## src/rtl/vga_alarm_pkg.sv

```systemverilog
// Shared timing constants, colour words, alarm codes and FSM states for the VGA alarm decoder.
package vga_alarm_pkg;

   localparam int H_SYNC        = 96;
   localparam int H_BP          = 48;
   localparam int V_SYNC        = 2;
   localparam int V_BP          = 33;
   localparam int H_TOTAL       = 800;
   localparam int V_TOTAL       = 525;
   localparam int SAMPLE_H      = H_SYNC + H_BP + 320;
   localparam int SAMPLE_V      = V_SYNC + V_BP + 240;
   localparam int LOCK_FRAMES   = 2;
   localparam int STABLE_FRAMES = 3;

   // Colour words are {R1R0, G1G0, B1B0}
   localparam logic [5:0] COL_BLACK   = 6'b000000;
   localparam logic [5:0] COL_WHITE   = 6'b111111;
   localparam logic [5:0] COL_YELLOW  = 6'b111100;
   localparam logic [5:0] COL_MAGENTA = 6'b110011;

   typedef enum logic [2:0] {
      ALM_IDLE      = 3'd0,
      ALM_TEMP      = 3'd1,
      ALM_WINDOW    = 3'd2,
      ALM_INTRUSION = 3'd3,
      ALM_UNKNOWN   = 3'd4
   } alarm_code_e;

   typedef enum logic [1:0] {
      SEARCH = 2'd0,
      TRACK  = 2'd1,
      LOCKED = 2'd2
   } sync_state_e;

   function automatic alarm_code_e decode_colour(input logic [5:0] word);
      case (word)
         COL_WHITE:   return ALM_TEMP;
         COL_YELLOW:  return ALM_WINDOW;
         COL_MAGENTA: return ALM_INTRUSION;
         COL_BLACK:   return ALM_IDLE;
         default:     return ALM_UNKNOWN;
      endcase
   endfunction

endpackage

```

## src/rtl/vga_alarm_decoder_if.sv

```systemverilog
// VGA input bus plus decoded alarm status; lost_cnt exists only with LOCK_LOSS_CNT_EN.
interface vga_alarm_decoder_if;
   import vga_alarm_pkg::*;

   logic [7:0]  vga_in;
   logic        locked;
   logic        alarm_valid;
   alarm_code_e alarm_code;
   logic        code_change;

`ifdef LOCK_LOSS_CNT_EN
   logic [7:0]  lost_cnt;

   modport master (output vga_in, input locked, alarm_valid, alarm_code, code_change, lost_cnt);
   modport slave  (input vga_in, output locked, alarm_valid, alarm_code, code_change, lost_cnt);
`else
   modport master (output vga_in, input locked, alarm_valid, alarm_code, code_change);
   modport slave  (input vga_in, output locked, alarm_valid, alarm_code, code_change);
`endif

endinterface

```

## src/rtl/vga_sync_tracker.sv

```systemverilog
// Registers the VGA bus, measures line/frame timing against the expected totals and runs the lock FSM.
module vga_sync_tracker
   import vga_alarm_pkg::*;
#(
   parameter int H_TOTAL     = vga_alarm_pkg::H_TOTAL,
   parameter int V_TOTAL     = vga_alarm_pkg::V_TOTAL,
   parameter int SAMPLE_H    = vga_alarm_pkg::SAMPLE_H,
   parameter int SAMPLE_V    = vga_alarm_pkg::SAMPLE_V,
   parameter int LOCK_FRAMES = vga_alarm_pkg::LOCK_FRAMES
) (
   input  logic       clk,
   input  logic       rst_n,
   input  logic [7:0] vga_i,
   output logic       locked_o,
   output logic       sample_strobe_o,
   output logic       lock_lost_o,
   output logic [5:0] sample_word_o
);
   localparam logic [9:0] H_LAST  = 10'(H_TOTAL - 1);
   localparam logic [9:0] V_LAST  = 10'(V_TOTAL - 1);
   localparam logic [9:0] SMP_H   = 10'(SAMPLE_H);
   localparam logic [9:0] SMP_V   = 10'(SAMPLE_V);
   localparam logic [1:0] LOCK_N  = 2'(LOCK_FRAMES);
   localparam logic [9:0] CNT_MAX = 10'h3FF;

   logic [1:0]  sync_q, sync_prev_q;
   logic [5:0]  pix_q;
   logic [9:0]  hcnt_q, hcnt_d, vcnt_q, vcnt_d;
   logic        bad_line_q, bad_line_d;
   logic [1:0]  good_q, good_d;
   sync_state_e state_q, state_d;
   logic        hs_fall, vs_fall, line_bad, frame_good, lose;

   // Stage 0: input register; syncs reset to their idle level so no false edge follows reset
   always_ff @(posedge clk or negedge rst_n) begin
      if (!rst_n) begin
         sync_q      <= 2'b11;
         sync_prev_q <= 2'b11;
      end else begin
         sync_q      <= {vga_i[7], vga_i[3]};
         sync_prev_q <= sync_q;
      end
   end

   always_ff @(posedge clk) pix_q <= {vga_i[0], vga_i[4], vga_i[1], vga_i[5], vga_i[2], vga_i[6]};

   assign hs_fall    = sync_prev_q[1] & ~sync_q[1];
   assign vs_fall    = sync_prev_q[0] & ~sync_q[0];
   assign line_bad   = hs_fall && (hcnt_q != H_LAST);
   assign frame_good = (vcnt_q == V_LAST) && !bad_line_q && !line_bad;
   assign lose       = (state_q == LOCKED) &&
                       (line_bad || (vs_fall && !frame_good) || hcnt_q == CNT_MAX || vcnt_q == CNT_MAX);

   always_comb begin
      hcnt_d     = (hcnt_q == CNT_MAX) ? hcnt_q : hcnt_q + 10'd1;
      vcnt_d     = vcnt_q;
      bad_line_d = bad_line_q | line_bad;
      if (hs_fall) begin
         hcnt_d = '0;
         if (vcnt_q != CNT_MAX) vcnt_d = vcnt_q + 10'd1;
      end
      // vsync wins over a coincident hsync so each frame starts counting from zero
      if (vs_fall) begin
         vcnt_d     = '0;
         bad_line_d = 1'b0;
      end
   end

   always_comb begin
      state_d = state_q;
      good_d  = good_q;
      case (state_q)
         SEARCH: if (vs_fall) begin
            state_d = TRACK;
            good_d  = '0;
         end
         TRACK: if (vs_fall) begin
            if (!frame_good)                good_d = '0;
            else if (good_q + 2'd1 == LOCK_N) begin
               state_d = LOCKED;
               good_d  = '0;
            end else                        good_d = good_q + 2'd1;
         end
         LOCKED: if (lose) state_d = SEARCH;
         default: state_d = SEARCH;
      endcase
   end

   // Stage 1: counters and lock state
   always_ff @(posedge clk or negedge rst_n) begin
      if (!rst_n) begin
         hcnt_q     <= '0;
         vcnt_q     <= '0;
         bad_line_q <= 1'b0;
         good_q     <= '0;
         state_q    <= SEARCH;
      end else begin
         hcnt_q     <= hcnt_d;
         vcnt_q     <= vcnt_d;
         bad_line_q <= bad_line_d;
         good_q     <= good_d;
         state_q    <= state_d;
      end
   end

   assign locked_o        = (state_q == LOCKED);
   assign sample_strobe_o = (state_q == LOCKED) && (hcnt_q == SMP_H) && (vcnt_q == SMP_V) && !lose;
   assign lock_lost_o     = lose;
   assign sample_word_o   = pix_q;

endmodule

```

## src/rtl/vga_alarm_decoder.sv

```systemverilog
// Decodes the centre-pixel colour of a locked VGA stream into a debounced alarm code.
// Optional LOCK_LOSS_CNT_EN adds a saturating count of lock losses on lost_cnt.
module vga_alarm_decoder
   import vga_alarm_pkg::*;
#(
   parameter int H_TOTAL       = vga_alarm_pkg::H_TOTAL,
   parameter int V_TOTAL       = vga_alarm_pkg::V_TOTAL,
   parameter int SAMPLE_H      = vga_alarm_pkg::SAMPLE_H,
   parameter int SAMPLE_V      = vga_alarm_pkg::SAMPLE_V,
   parameter int LOCK_FRAMES   = vga_alarm_pkg::LOCK_FRAMES,
   parameter int STABLE_FRAMES = vga_alarm_pkg::STABLE_FRAMES
) (
   input logic                clk,
   input logic                rst_n,
   vga_alarm_decoder_if.slave bus_if
);
   localparam logic [1:0] STABLE_N = 2'(STABLE_FRAMES);

   logic        locked, sample_strobe, lock_lost;
   logic [5:0]  sample_word;
   alarm_code_e dec, cand_code_q, cand_code_d, code_q, code_d;
   logic [1:0]  cand_cnt_q, cand_cnt_d;
   logic        valid_q, valid_d, change_q, change_d;

   vga_sync_tracker #(
      .H_TOTAL    (H_TOTAL),
      .V_TOTAL    (V_TOTAL),
      .SAMPLE_H   (SAMPLE_H),
      .SAMPLE_V   (SAMPLE_V),
      .LOCK_FRAMES(LOCK_FRAMES)
   ) u_tracker (
      .clk            (clk),
      .rst_n          (rst_n),
      .vga_i          (bus_if.vga_in),
      .locked_o       (locked),
      .sample_strobe_o(sample_strobe),
      .lock_lost_o    (lock_lost),
      .sample_word_o  (sample_word)
   );

   assign dec = decode_colour(sample_word);

   always_comb begin
      cand_code_d = cand_code_q;
      cand_cnt_d  = cand_cnt_q;
      valid_d     = valid_q;
      code_d      = code_q;
      change_d    = 1'b0;
      // Lock loss drops validity but deliberately keeps the last published code
      if (lock_lost) begin
         cand_code_d = ALM_IDLE;
         cand_cnt_d  = '0;
         valid_d     = 1'b0;
      end else if (sample_strobe) begin
         if (dec == cand_code_q) begin
            if (cand_cnt_q != 2'd3) cand_cnt_d = cand_cnt_q + 2'd1;
         end else begin
            cand_code_d = dec;
            cand_cnt_d  = 2'd1;
         end
         if (cand_cnt_d == STABLE_N) begin
            valid_d = 1'b1;
            if (cand_code_d != code_q) begin
               code_d   = cand_code_d;
               change_d = 1'b1;
            end
         end
      end
   end

   // Stage 2: debounce state and published status
   always_ff @(posedge clk or negedge rst_n) begin
      if (!rst_n) begin
         cand_code_q <= ALM_IDLE;
         cand_cnt_q  <= '0;
         valid_q     <= 1'b0;
         code_q      <= ALM_IDLE;
         change_q    <= 1'b0;
      end else begin
         cand_code_q <= cand_code_d;
         cand_cnt_q  <= cand_cnt_d;
         valid_q     <= valid_d;
         code_q      <= code_d;
         change_q    <= change_d;
      end
   end

   assign bus_if.locked      = locked;
   assign bus_if.alarm_valid = valid_q;
   assign bus_if.alarm_code  = code_q;
   assign bus_if.code_change = change_q;

`ifdef LOCK_LOSS_CNT_EN
   logic [7:0] lost_cnt_q;

   always_ff @(posedge clk or negedge rst_n) begin
      if (!rst_n)                                lost_cnt_q <= '0;
      else if (lock_lost && lost_cnt_q != 8'hFF) lost_cnt_q <= lost_cnt_q + 8'd1;
   end

   assign bus_if.lost_cnt = lost_cnt_q;
`endif

endmodule

```

## src/flat_wrapper.sv

```systemverilog
// flat-port wrapper written by rule: the top's interface ports become plain ports
module vga_alarm_decoder_flat import vga_alarm_pkg::*;
#(
   parameter int H_TOTAL       = vga_alarm_pkg::H_TOTAL,
   parameter int V_TOTAL       = vga_alarm_pkg::V_TOTAL,
   parameter int SAMPLE_H      = vga_alarm_pkg::SAMPLE_H,
   parameter int SAMPLE_V      = vga_alarm_pkg::SAMPLE_V,
   parameter int LOCK_FRAMES   = vga_alarm_pkg::LOCK_FRAMES,
   parameter int STABLE_FRAMES = vga_alarm_pkg::STABLE_FRAMES
)
  (clk, rst_n, bus_if_vga_in, bus_if_locked, bus_if_alarm_valid, bus_if_alarm_code, bus_if_code_change);
  vga_alarm_decoder_if bus_if_i ();
  input logic clk;
  input logic rst_n;
  input wire logic [$bits(bus_if_i.vga_in)-1:0] bus_if_vga_in;
  output wire logic [$bits(bus_if_i.locked)-1:0] bus_if_locked;
  output wire logic [$bits(bus_if_i.alarm_valid)-1:0] bus_if_alarm_valid;
  output wire logic [$bits(bus_if_i.alarm_code)-1:0] bus_if_alarm_code;
  output wire logic [$bits(bus_if_i.code_change)-1:0] bus_if_code_change;
  assign bus_if_i.vga_in = bus_if_vga_in;
  assign bus_if_locked = bus_if_i.locked;
  assign bus_if_alarm_valid = bus_if_i.alarm_valid;
  assign bus_if_alarm_code = bus_if_i.alarm_code;
  assign bus_if_code_change = bus_if_i.code_change;
  vga_alarm_decoder #(.H_TOTAL(H_TOTAL), .V_TOTAL(V_TOTAL), .SAMPLE_H(SAMPLE_H), .SAMPLE_V(SAMPLE_V), .LOCK_FRAMES(LOCK_FRAMES), .STABLE_FRAMES(STABLE_FRAMES)) u_core (.clk(clk), .rst_n(rst_n), .bus_if(bus_if_i));
endmodule
```

## config.mk

```make
export PLATFORM = asap7
export DESIGN_NAME = vga_alarm_decoder_flat
export DESIGN_NICKNAME = d
export VERILOG_FILES = /design/src/rtl/vga_alarm_pkg.sv /design/src/rtl/vga_alarm_decoder_if.sv /design/src/rtl/vga_sync_tracker.sv /design/src/rtl/vga_alarm_decoder.sv /design/src/flat_wrapper.sv
export SDC_FILE = /design/constraint.sdc
export NUM_CORES = 1
export LEC_CHECK = 0
export ABC_CLOCK_PERIOD_IN_PS = 230
export BUFFER_PORTS_ARGS = -buffer_cell BUFx2_ASAP7_75t_R
export CAP_MARGIN = 20
export CORE_UTILIZATION = 54
export CORNER = BC
export DETAILED_ROUTE_END_ITERATION = 8
export PLACE_DENSITY = 0.76
export SLEW_MARGIN = 20
export SYNTH_ARGS = -nofsm -noshare
export SYNTH_HDL_FRONTEND = slang
export SYNTH_SLANG_ARGS = --single-unit
```

## constraint.sdc

```tcl
# times in ps, capacitances in fF
create_clock -name clk -period 230 [get_ports clk]
set_input_delay 0 -clock clk [delete_from_list [all_inputs] [get_ports clk]]
set_output_delay 0 -clock clk [all_outputs]
set_load 0.5 [all_outputs]
```

Yosys cells after proc, flatten, opt, wreduce, memory -nomap -nowiden
Cells that the tools add are included.

word-level totals
  logic and storage cells = 109
  register bits after elaboration = 45
  input port bits = 10
  output and inout bits = 6

cells by class
  mux-type cells = 36
  equal/unequal tests = 23
  reductions and logical operators = 27
  add/subtract/negate cells = 4
  bitwise logic cells = 6

operators with widths
  operator                                                                 number
  10-bit 2-to-1 mux                                                        5
  10-bit equality test (second input constant)                             3
  2-bit 2-to-1 mux                                                         15
  10-bit by 1-bit adder with 10-bit output (second input constant)         2
  10-bit by 9-bit equality test with 1-bit output (second input constant)  2
  10-bit inequality test (second input constant)                           2
  6-bit equality test (second input constant)                              3
  3-bit 2-to-1 mux                                                         5
  2-bit inequality test (second input constant)                            6
  3-bit case mux with 4 select lines                                       1
  2-bit nonzero test                                                       5
  1-bit logical AND                                                        8
  1-bit 2-to-1 mux                                                         8
  2-bit equality test (second input constant)                              3
  6-bit logical NOT                                                        1
  2-bit case mux with 3 select lines                                       1
  5-bit AND reduction                                                      1
  2-bit by 1-bit adder with 2-bit output (second input constant)           2
  1-bit logical NOT                                                        4
  2-bit case mux with 2 select lines                                       1
  2-bit AND reduction                                                      2
  4-bit AND reduction                                                      1
  3-bit equality test                                                      1
  1-bit logical OR                                                         3
  other kinds (8)                                                          11

Depth between registers and ports, before layout
Gate-level depths: netlist of the first run.

  depth after elaboration = 20
  depth in mapped cells = 7
  mapped depth without buffers = 7

By module
Synthesis of the first run repeated with hierarchy kept, for this count alone.

unflattened totals
  cell total of the unflattened synthesis = 247
  area, all modules = 35.954 um^2

modules (own cells, without submodules)
  module             cells each  times used  sequential area each (um^2)  area each (um^2)
  vga_sync_tracker   160         1           12.743                       24.436
  vga_alarm_decoder  87          1           3.791                        11.518

Worst setup path after synthesis of the first run
No wires, ideal clock.

  path type = register to register
  start = reg u_core.u_tracker.vcnt_q[2]
  end = reg u_core.u_tracker.vcnt_q[7]
  period minus slack after synthesis = 222.9 ps
  library setup time = 14.6 ps
  setup slack = 7.1 ps
  required time = 215.4 ps
  buffers on the path = 0
  data arrival time = 208.4 ps
  cell stages (with the launch flop) = 7
  cells stage by stage = DFFASRHQNx1 > OR5x1 > OR4x2 > NAND3x2 > OR2x2 > XOR2x1 > AND2x4

on the way
  word-level cells in the longest chain between the ends = 4

ends and longest elaborated chain
  what                                      RTL line                RTL
  start: declaration                        vga_sync_tracker.sv:28  logic [9:0] hcnt_q, hcnt_d, vcnt_q, vcnt_d;
  start signal: assignment                  vga_sync_tracker.sv:99  vcnt_q <= vcnt_d;
  10-bit by 1-bit adder with 10-bit output  vga_sync_tracker.sv:60  if (vcnt_q != CNT_MAX) vcnt_d = vcnt_q + 10'd1;
  10-bit 2-to-1 mux                         vga_sync_tracker.sv:60
  10-bit 2-to-1 mux                         vga_sync_tracker.sv:58  if (hs_fall) begin
  10-bit 2-to-1 mux                         vga_sync_tracker.sv:63  if (vs_fall) begin

Parallel ways exist; a longest one is shown, timed or not. The select of a mux whose other input is x is not followed.
A chain may end at the register's enable or synchronous reset.

Worst setup path after layout of the first run
  start = reg u_core.u_tracker.vcnt_q[1]
  end = reg u_core.u_tracker.vcnt_q[7]

The elaborated chain is that of the path after synthesis.

==> results.json, run 1 <==
{
  "status": "completed",
  "ys_ff_latch": 45,
  "dr.pass1.iters": 4,
  "grt_max_degree": 36,
  "seq_area_frac_synth_pct": 48.7,
  "wl_m4_microns": 47,
  "cts_buffers": 5,
  "cts_resized": 0,
  "avgViaCountPerCell": 6.18,
  "die_h_microns": 9.93,
  "maxSlewViolCount": 0,
  "tns_ps": 0,
  "synth_common_cells": "DFFASRHQNx1, INVx1, NOR2x1",
  "postSynth.asyncResetShare_pct": 86.7,
  "top_layer_used": "M5",
  "arrival_ps": 250,
  "core_area_sq_um": 61.7,
  "hold_viol": 0,
  "ir_worst_vdd_v": 0.00349,
  "wl_microns": 590,
  "place_ws_ps": 12.9,
  "grt_pass1_wl_microns": 1020,
  "min_period_ps": 221,
  "yosysTopAreaCell": "DFFASRHQNx1",
  "max_slew.worst_pin.slew_ps": 111,
  "place.port_buffers": 15,
  "dominantRegCellSynth": "DFFASRHQNx1",
  "vias": 2412,
  "n_antenna_cell": 0,
  "cts_tree": "built",
  "cap_violations": 0,
  "rows": 29,
  "drt-wirelength-per-cell_microns": 1.51,
  "dp.final_hpwl_microns": 418,
  "clkTransAtPathRegs_ps": 31,
  "gp_congestion": 0.563,
  "yosysMostFrequentCell": "DFFASRHQNx1",
  "cts_max_level": 2,
  "ios": 16,
  "yosysTopAreaCellShare_pct": 43.6,
  "clk_latency_ps": 42,
  "fin_ws_ps": 8.53,
  "grt_usage_pct": 7.91,
  "synth_cell_type_count": 40,
  "ctsRootBufferMaster": "BUFx2",
  "ctsLongestPathBuffers": 2,
  "skew_ps": 4.40,
  "max_freq_mhz": 4520,
  "wl_m3_microns": 304,
  "powerDensity_nw_per_um2": 13200,
  "fin_crit_sh_pct": 96.3,
  "p_leak_nw": 23.5,
  "cts.sinks": 45,
  "slew_headroom_pct": 65.3,
  "drive_gt1_share_pct": 39.8,
  "initial_utilization_pct": 55.0,
  "grt.overflow.total": 0,
  "crit_path_end_kind": "flip-flop",
  "hold_class": "input port to flip-flop",
  "dieWidth_microns": 9.93,
  "required_ps": 259,
  "yosys_warnings": 1,
  "rsz0062_at_grt": "false",
  "first_iter_violations": 35,
  "die_area_sq_um": 98.5,
  "setup_viol": 0,
  "synth.cell_area_sq_um": 33.9,
  "synthCells": 217,
  "path_max_fanout": 8,
  "antenna_left": 0,
  "crit_type": "flip-flop to flip-flop",
  "area_growth_pct": 29.2,
  "wl_m2_microns": 219,
  "grt_pass1_vias": 2317,
  "startpoint_type": "flip-flop",
  "avgSynthCellArea_sq_um": 0.156,
  "ys_top_cells_by_area": "DFFASRHQNx1, DFFHQNx1, NOR2x1",
  "power_uw": 580,
  "fin_nets": 341,
  "remaining_drc_errors": 0,
  "hold_ws_ps": 2.47
}
==> logic make-up (layout without fill, tap and decap cells) <==
group | after synthesis | after routing | share of synthesized area [%]
simple gates | 100 | 100 | 30.3
flops | 45 | 45 | 48.7
compound gates | 33 | 33 | 11.1
buf+inv | 25 | 102 | 3.44
xor+xnor | 13 | 13 | 6.23
other cells | 1 | 39 | 0.129
==> registers in the layout, indices dropped and copies added, names as in the netlist <==
register / flops
u_core.u_tracker.bad_line_q: 1
u_core.u_tracker.sync_prev_q: 2
u_core.u_tracker.good_q: 2
u_core.u_tracker.sync_q: 2
u_core.u_tracker.state_q: 2
u_core.u_tracker.sample_word_o: 6
u_core.cand_cnt_q: 2
u_core.bus_if.alarm_valid: 1
u_core.u_tracker.vcnt_q: 10
u_core.bus_if.code_change: 1
u_core.bus_if.alarm_code: 3
u_core.u_tracker.hcnt_q: 10
u_core.cand_code_q: 3
==> layout by cell type (no fill, tap or decap), drive strengths merged, types with 2 or more instances in the layout <==
cell and count:
OA21 7, NAND3 3, NOR2 14, INV 23
OR3 10, NAND2 12, BUF 79, DFFASRHQN 39
AND2 12, XOR2 6, TIEHI 39, OA211 4
AOI21 3, AND5 5, DFFHQN 6, OAI21 4
NOR3 4, OR4 4, OR5 5, XNOR2 7
AND3 13, OR2 8, AND4 10, OAI22 2
AO21 8
==> through the flow <==
stage	cell area (sq um)	utilization (%)	cells
final	43.8	71.0	390
after global routing	43.8	71.0	390
after CTS	43.8	70.9	389
after detailed placement	39.7	64.3	343
after global placement	39.7	64.3	343
after floorplan	35.6	-	255
==> where the power goes <==
| part | switching, mW | internal, mW |
|---|---|---|
| Combinational | 0.0429 | 0.0531 |
| Clock | 0.0976 | 0.146 |
| Sequential | 0.0209 | 0.219 |
==> final timing paths <==
check	start	end	slack, ps	cells past startpoint
min in group asynchronous	rst_n	u_core.u_tracker.sync_q[1]	10	6
min	bus_if_vga_in[3]	u_core.u_tracker.sync_q[0]	2	5
max in group asynchronous	rst_n	u_core.bus_if.code_change	170	6
max reg2reg	u_core.u_tracker.vcnt_q[1]	u_core.u_tracker.vcnt_q[7]	9	6
min reg2reg	u_core.u_tracker.sync_q[0]	u_core.u_tracker.sync_prev_q[0]	38	1
max	u_core.u_tracker.vcnt_q[1]	u_core.u_tracker.vcnt_q[7]	9	6
==> per-layer routing <==
metal  up-vias  track usage [%]
M1         942                -
M2        1319             17.7
M3         132             16.7
M4          19             1.82
M5           0             2.16
M6           0                0
M7           -                0
==> final cells by class <==
class | instances | area [sq um]
multi-input combinational | 146 | 16.2
timing repair buffer | 71 | 5.42
tap | 58 | 1.69
inverter | 23 | 1.02
clock buffer | 8 | 1.27
fill | 310 | 17.9
sequential | 45 | 16.5
tie | 39 | 1.71
==> worst max-delay path, stage by stage, from the launching register on <==
cell and delay (ps):
DFFASRHQNx1 56, OR5x1 36, OR4x2 38, NAND3x2 24, OR2x2 22, XOR2x1 16, AND2x4 14
==> repair_timing <==
action,CTS,global route
hold buffers,38,1
setup buffers,0,0
endpoints found under the hold margin,47,1
Power figures use the tool's default switching activity.
==> run 2: changes to the inputs <==
--- a/config.mk
+++ b/config.mk
@@ -5,13 +5,13 @@
 export SDC_FILE = /design/constraint.sdc
 export NUM_CORES = 1
 export LEC_CHECK = 0
-export ABC_CLOCK_PERIOD_IN_PS = 230
+export ABC_CLOCK_PERIOD_IN_PS = 280
 export BUFFER_PORTS_ARGS = -buffer_cell BUFx2_ASAP7_75t_R
 export CAP_MARGIN = 20
-export CORE_UTILIZATION = 54
+export CORE_UTILIZATION = 55
 export CORNER = BC
 export DETAILED_ROUTE_END_ITERATION = 8
-export PLACE_DENSITY = 0.76
+export PLACE_DENSITY = 0.74
 export SLEW_MARGIN = 20
 export SYNTH_ARGS = -nofsm -noshare
 export SYNTH_HDL_FRONTEND = slang
==> constraint.sdc (replaced) <==
# times in ps, capacitances in fF
create_clock -name clk -period 280 [get_ports clk]
set_input_delay 0 -clock clk [delete_from_list [all_inputs] [get_ports clk]]
set_output_delay 0 -clock clk [all_outputs]
set_load 0.5 [all_outputs]
==> run 2 against run 1 <==
  * Worst hold slack worse by 0.083 ps
  * Wire length down 3.4%
  * Design area down 4.8%
  * Clock skew down 0.12 ps
  * Critical path type unchanged
  * First-iteration DRC count down 37%
  * Largest cell class unchanged
  * Non-clock buffer count down 17
  * Sequential share of layout area up 1.9 points
  * Via count down 4.4%
==> results.json, run 2 (synthesis gave the netlist of run 1 again) <==
{
  "maxSlewViolCount": 0,
  "die_h_microns": 9.85,
  "ctsRootBufferMaster": "BUFx2",
  "crit_path_end_kind": "flip-flop",
  "tns_ps": 0,
  "remaining_drc_errors": 0,
  "cpMaxStageDelayCell": "DFFASRHQNx1",
  "slew_headroom_pct": 61.6,
  "vias": 2305,
  "required_ps": 309,
  "wl_microns": 570,
  "fin_crit_sh_pct": 84.7,
  "first_iter_violations": 22,
  "die_area_sq_um": 97.1,
  "status": "completed",
  "cts_max_level": 2,
  "startpoint_type": "flip-flop",
  "place.port_buffers": 15,
  "crit_type": "flip-flop to flip-flop",
  "hold_viol": 0,
  "max_slew.worst_pin.slew_ps": 123,
  "final_cell_mix": "BUFx2, DFFASRHQNx1, TIEHIx1, INVx1, NOR2x1",
  "critPathBufInv": 0,
  "hold_class": "input port to flip-flop",
  "cts_buffers": 5,
  "drive_gt1_share_pct": 36.5,
  "dr.pass1.iters": 2,
  "n_antenna_cell": 0,
  "cts.sinks": 45,
  "grt_pass1_vias": 2132,
  "grt_pass1_wl_microns": 970,
  "core_area_sq_um": 58.8,
  "clkTransAtPathRegs_ps": 29,
  "path_max_fanout": 8,
  "min_period_ps": 237,
  "cap_violations": 0,
  "setup_viol": 0,
  "dieWidth_microns": 9.85,
  "critPathMaxStageDelay_ps": 60,
  "cts_setup_buffers": 0,
  "path_cells": "OR5x1 > OR4x2 > NAND3x2 > OR2x2 > XOR2x1 > AND2x4",
  "grt_usage_pct": 7.59,
  "max_freq_mhz": 4220,
  "rows": 28,
  "fin_nets": 324,
  "ios": 16,
  "powerDensity_nw_per_um2": 9480,
  "dp.final_hpwl_microns": 378,
  "area_growth_pct": 22.9,
  "mostFrequentLayoutCell": "BUFx2",
  "p_leak_nw": 20.7,
  "avgViaCountPerCell": 6.21,
  "ctsLongestPathBuffers": 2,
  "num-fill-cells": 330,
  "cts_tree": "built",
  "ctsHoldBuffers": 38,
  "antenna_left": 0,
  "clk_latency_ps": 41,
  "crit_family": "simple AND/OR/NAND/NOR gates",
  "rsz0062_at_grt": "false",
  "grt_max_degree": 36,
  "ir_worst_vdd_v": 0.00264,
  "cts_resized": 0,
  "arrival_ps": 266,
  "skew_ps": 4.28,
  "hold_ws_ps": 2.38,
  "grt.overflow.total": 0,
  "drt-wirelength-per-cell_microns": 1.54,
  "initial_utilization_pct": 57.7,
  "gp_congestion": 0.547
}
run 2: path summary, 6_finish.rpt:
kind	startpoint	endpoint	slack [ps]	cells past startpoint
worst max-delay path	u_core.u_tracker.vcnt_q[2]	u_core.u_tracker.vcnt_q[7]	43	6
worst min-delay path	bus_if_vga_in[7]	u_core.u_tracker.sync_q[1]	2	5
worst max register to register	u_core.u_tracker.vcnt_q[2]	u_core.u_tracker.vcnt_q[7]	43	6
worst min register to register	u_core.u_tracker.sync_q[0]	u_core.u_tracker.sync_prev_q[0]	37	1
max in group asynchronous	rst_n	u_core.u_tracker.vcnt_q[5]	218	6
min in group asynchronous	rst_n	u_core.u_tracker.sync_q[1]	10	6
run 2: area by class of cell:
| type | count | area (sq um) | area share (%) |
|---|---|---|---|
| Timing Repair Buffer | 54 | 3.95 | 9.47 |
| Clock inverter | 1 | 0.0729 | 0.175 |
| Tap cell | 56 | 1.63 | 3.91 |
| Multi-Input combinational cell | 146 | 16.2 | 38.8 |
| Inverter | 23 | 1.02 | 2.45 |
| Clock buffer | 7 | 0.612 | 1.47 |
| Tie cell | 39 | 1.71 | 4.09 |
| Sequential cell | 45 | 16.5 | 39.6 |
run 2: layer usage:
| metal | track usage (%) | part of all wire (%) | wire length [microns] | vias to the layer above |
|---|---|---|---|---|
| M5 | 2.34 | 3.0 | 17 | 0 |
| M1 | - | - | - | 907 |
| M3 | 15.6 | 50 | 287 | 97 |
| M4 | 1.91 | 6.8 | 39 | 20 |
| M7 | 0 | 0 | 0 | - |
| M2 | 17.1 | 40 | 226 | 1281 |
| M6 | 0 | 0 | 0 | 0 |
run 2: tightest hold or removal path: cells and delay by family:
kind / cells / cell delay [ps]
buffers and inverters: 5 / 58
run 2: where the power goes:
part / switching, mW / total (mW) / internal [mW]
Clock: 0.0773 / 0.124 / 0.0469
Combinational: 0.0322 / 0.0721 / 0.0399
Sequential: 0.0192 / 0.199 / 0.180
run 2: stage by stage:
step / utilization (%) / setup slack [ps] / power, mW / cells / instance area (sq um)
final: 71.0 / 42.9 / 0.396 / 371 / 41.7
after floorplan: - / 57.1 / 0.252 / 255 / 35.6
after global routing: 71.0 / 38.4 / 0.407 / 371 / 41.7
after CTS: 71.0 / 44.0 / 0.396 / 371 / 41.7
after global placement: 65.1 / 52.3 / 0.263 / 325 / 38.3
after detailed placement: 65.1 / 49.6 / 0.264 / 325 / 38.3
==> run 3: changes to the inputs <==
--- a/config.mk
+++ b/config.mk
@@ -5,13 +5,13 @@
 export SDC_FILE = /design/constraint.sdc
 export NUM_CORES = 1
 export LEC_CHECK = 0
-export ABC_CLOCK_PERIOD_IN_PS = 280
+export ABC_CLOCK_PERIOD_IN_PS = 191
 export BUFFER_PORTS_ARGS = -buffer_cell BUFx2_ASAP7_75t_R
 export CAP_MARGIN = 20
-export CORE_UTILIZATION = 55
+export CORE_UTILIZATION = 54
 export CORNER = BC
 export DETAILED_ROUTE_END_ITERATION = 8
-export PLACE_DENSITY = 0.74
+export PLACE_DENSITY = 0.76
 export SLEW_MARGIN = 20
 export SYNTH_ARGS = -nofsm -noshare
 export SYNTH_HDL_FRONTEND = slang
==> constraint.sdc (replaced) <==
# times in ps, capacitances in fF
create_clock -name clk -period 191 [get_ports clk]
set_input_delay 0 -clock clk [delete_from_list [all_inputs] [get_ports clk]]
set_output_delay 0 -clock clk [all_outputs]
set_load 0.5 [all_outputs]
==> run 3 against run 2 <==
  * The run now ends with negative setup slack unresolved
  * Critical path type unchanged
  * First-iteration DRC count is 86% higher
  * Clock skew is 0.45 ps lower
  * Die area is 1.5% higher
  * Count of clock-buffer cells in the layout stayed put
  * Worst setup slack worse by 61 ps
  * Clock power is 69% higher
  * Worst hold slack better by 0.30 ps
==> results.json, run 3 (synthesis gave the netlist of run 1 again) <==
{
  "dr.pass1.iters": 3,
  "cts.sinks": 45,
  "grt_max_degree": 27,
  "dp_cells": 372,
  "initial_utilization_pct": 55.0,
  "setup_viol": 27,
  "min_from": "bus_if_vga_in[3]",
  "violations": "negative setup slack",
  "place_ws_ps": -16.2,
  "hold_class": "input port to flip-flop",
  "drt-wirelength-per-cell_microns": 1.66,
  "fin_util_pct": 78.7,
  "first_iter_violations": 41,
  "r2r-end": "u_core.bus_if.alarm_code[1]",
  "slew_headroom_pct": 71.4,
  "status": "finished, violations left",
  "seqPwrFrac_pct": 41.8,
  "avgViaCountPerCell": 6.09,
  "fin_crit_sh_pct": 109,
  "grt_pass1_vias": 2600,
  "max_slew.worst_pin.slew_ps": 91.7,
  "mostFrequentLayoutCell": "BUFx3",
  "cts_buffers": 5,
  "rr_startpoint": "u_core.u_tracker.vcnt_q[1]",
  "switching_share_pct": 31.6,
  "startpoint_type": "flip-flop",
  "ios": 16,
  "dieWidth_microns": 9.93,
  "seq_area_sq_um": 16.5,
  "antenna_left": 0,
  "wl_m3_microns": 422,
  "reg2reg_depth": 7,
  "grt-busiest-layer": "M3",
  "final_cell_mix": "BUFx3, BUFx2, DFFASRHQNx1, TIEHIx1, INVx1",
  "internal_power_uw": 461,
  "cts_max_level": 2,
  "remaining_drc_errors": 0,
  "switching_power_uw": 213,
  "wl_m2_microns": 218,
  "die_area_sq_um": 98.5,
  "p_leak_nw": 29.1,
  "cap_violations": 0,
  "area_growth_pct": 43.1,
  "place.port_buffers": 15,
  "tns_ps": -321,
  "dp.final_hpwl_microns": 456,
  "ir_worst_vdd_v": 0.00464,
  "path_max_fanout": 5,
  "rsz0062_at_grt": "true",
  "hold-path-endpoint": "u_core.u_tracker.sync_q[0]",
  "n_antenna_cell": 0,
  "grt_use_m3_pct": 22.8,
  "min_period_ps": 209,
  "grtUsagem2_pct": 17.9,
  "arrival_ps": 237,
  "maxSlewViolCount": 0,
  "final_cell_count_no_fill": 437,
  "hold_depth": 5,
  "grt_usage_pct": 9.47,
  "final_area_sq_um": 48.6,
  "ctsLongestPathBuffers": 2,
  "powerDensity_nw_per_um2": 13900,
  "grtUsagem4_pct": 2.03,
  "num-fill-cells": 291,
  "clockPowerShare_pct": 30.9,
  "die_h_microns": 9.93,
  "fin_ws_ps": -17.7,
  "core_area_sq_um": 61.7,
  "rrSetupSlack_ps": -18,
  "wl_microns": 727,
  "max_freq_mhz": 4790,
  "rows": 29,
  "power_uw": 675,
  "hold_viol": 0,
  "drive_gt1_share_pct": 49.3,
  "crit_type": "flip-flop to flip-flop",
  "pwr-share-comb_pct": 27.2,
  "multi_input_area_sq_um": 17.0,
  "clk_latency_ps": 41,
  "gp_congestion": 0.556,
  "grt_pass1_wl_microns": 1180,
  "fin_nets": 388,
  "hold_ws_ps": 2.69,
  "placedInstanceArea_sq_um": 42.5,
  "ctsRootBufferMaster": "BUFx2",
  "clkTransAtPathRegs_ps": 31,
  "crit_path_end_kind": "flip-flop",
  "grt.overflow.total": 0,
  "vias": 2661,
  "wl_m4_microns": 67,
  "required_ps": 220,
  "cts_tree": "built",
  "skew_ps": 3.83
}
==> run 3: cell count changes in the layout (fill, tap and decap cells not counted), sizes merged <==
cell,change
BUF,+64
==> run 3: layout make-up <==
class | instances | share of cell area [%]
multi-input combinational | 146 | 35.1
sequential | 45 | 34.0
timing repair buffer | 118 | 20.1
tie | 39 | 3.51
tap | 58 | 3.48
inverter | 23 | 2.13
clock buffer | 7 | 1.47
clock inverter | 1 | 0.210
==> run 3: timing repair <==
action / CTS / global route
resized for setup: 7 / 1
cloned: 0 / 0
hold buffers: 37 / 0
endpoints found under the hold margin: 34 / 0
setup buffers: 14 / 7
setup endpoints to repair: 26 / 28
pin swaps: 30 / 25
==> run 3: power groups by stage <==
stage | logic [mW] | clock network (mW) | registers, mW
finish | 0.184 | 0.209 | 0.282
global route | 0.190 | 0.220 | 0.284
CTS | 0.175 | 0.209 | 0.281
detailed placement | 0.131 | 0 | 0.291
global placement | 0.129 | 0 | 0.291
floorplan | 0.0732 | 0 | 0.296
==> run 3: worst max path at each step <==
| stage | from | to | slack [ps] | depth (start not counted) |
|---|---|---|---|---|
| floorplan | u_core.u_tracker.vcnt_q[3] | u_core.u_tracker.vcnt_q[7] | -28 | 6 |
| global route | u_core.u_tracker.vcnt_q[1] | u_core.u_tracker.vcnt_q[0] | -24 | 6 |
| global placement | u_core.u_tracker.vcnt_q[4] | u_core.u_tracker.vcnt_q[7] | -12 | 6 |
| CTS | u_core.u_tracker.vcnt_q[1] | u_core.u_tracker.vcnt_q[7] | -15 | 6 |
| finish | u_core.u_tracker.vcnt_q[1] | u_core.bus_if.alarm_code[1] | -18 | 7 |
| detailed placement | u_core.u_tracker.vcnt_q[4] | u_core.u_tracker.vcnt_q[7] | -16 | 6 |
==> run 3: layer usage <==
| layer | up-vias | share of wire (%) |
|---|---|---|
| M4 | 25 | 9.2 |
| M2 | 1447 | 30 |
| M1 | 1034 | - |
| M7 | - | 0 |
| M6 | 0 | 0 |
| M5 | 0 | 2.6 |
| M3 | 155 | 58 |
==> run 3: critical path, cell delays in order, from the launching register on <==
cell and delay [ps]:
DFFASRHQNx1 52, BUFx3 18, OR2x2 19, NOR2x1 11
AND5x2 28, AND3x1 18, AND4x2 32, OA21x2 18
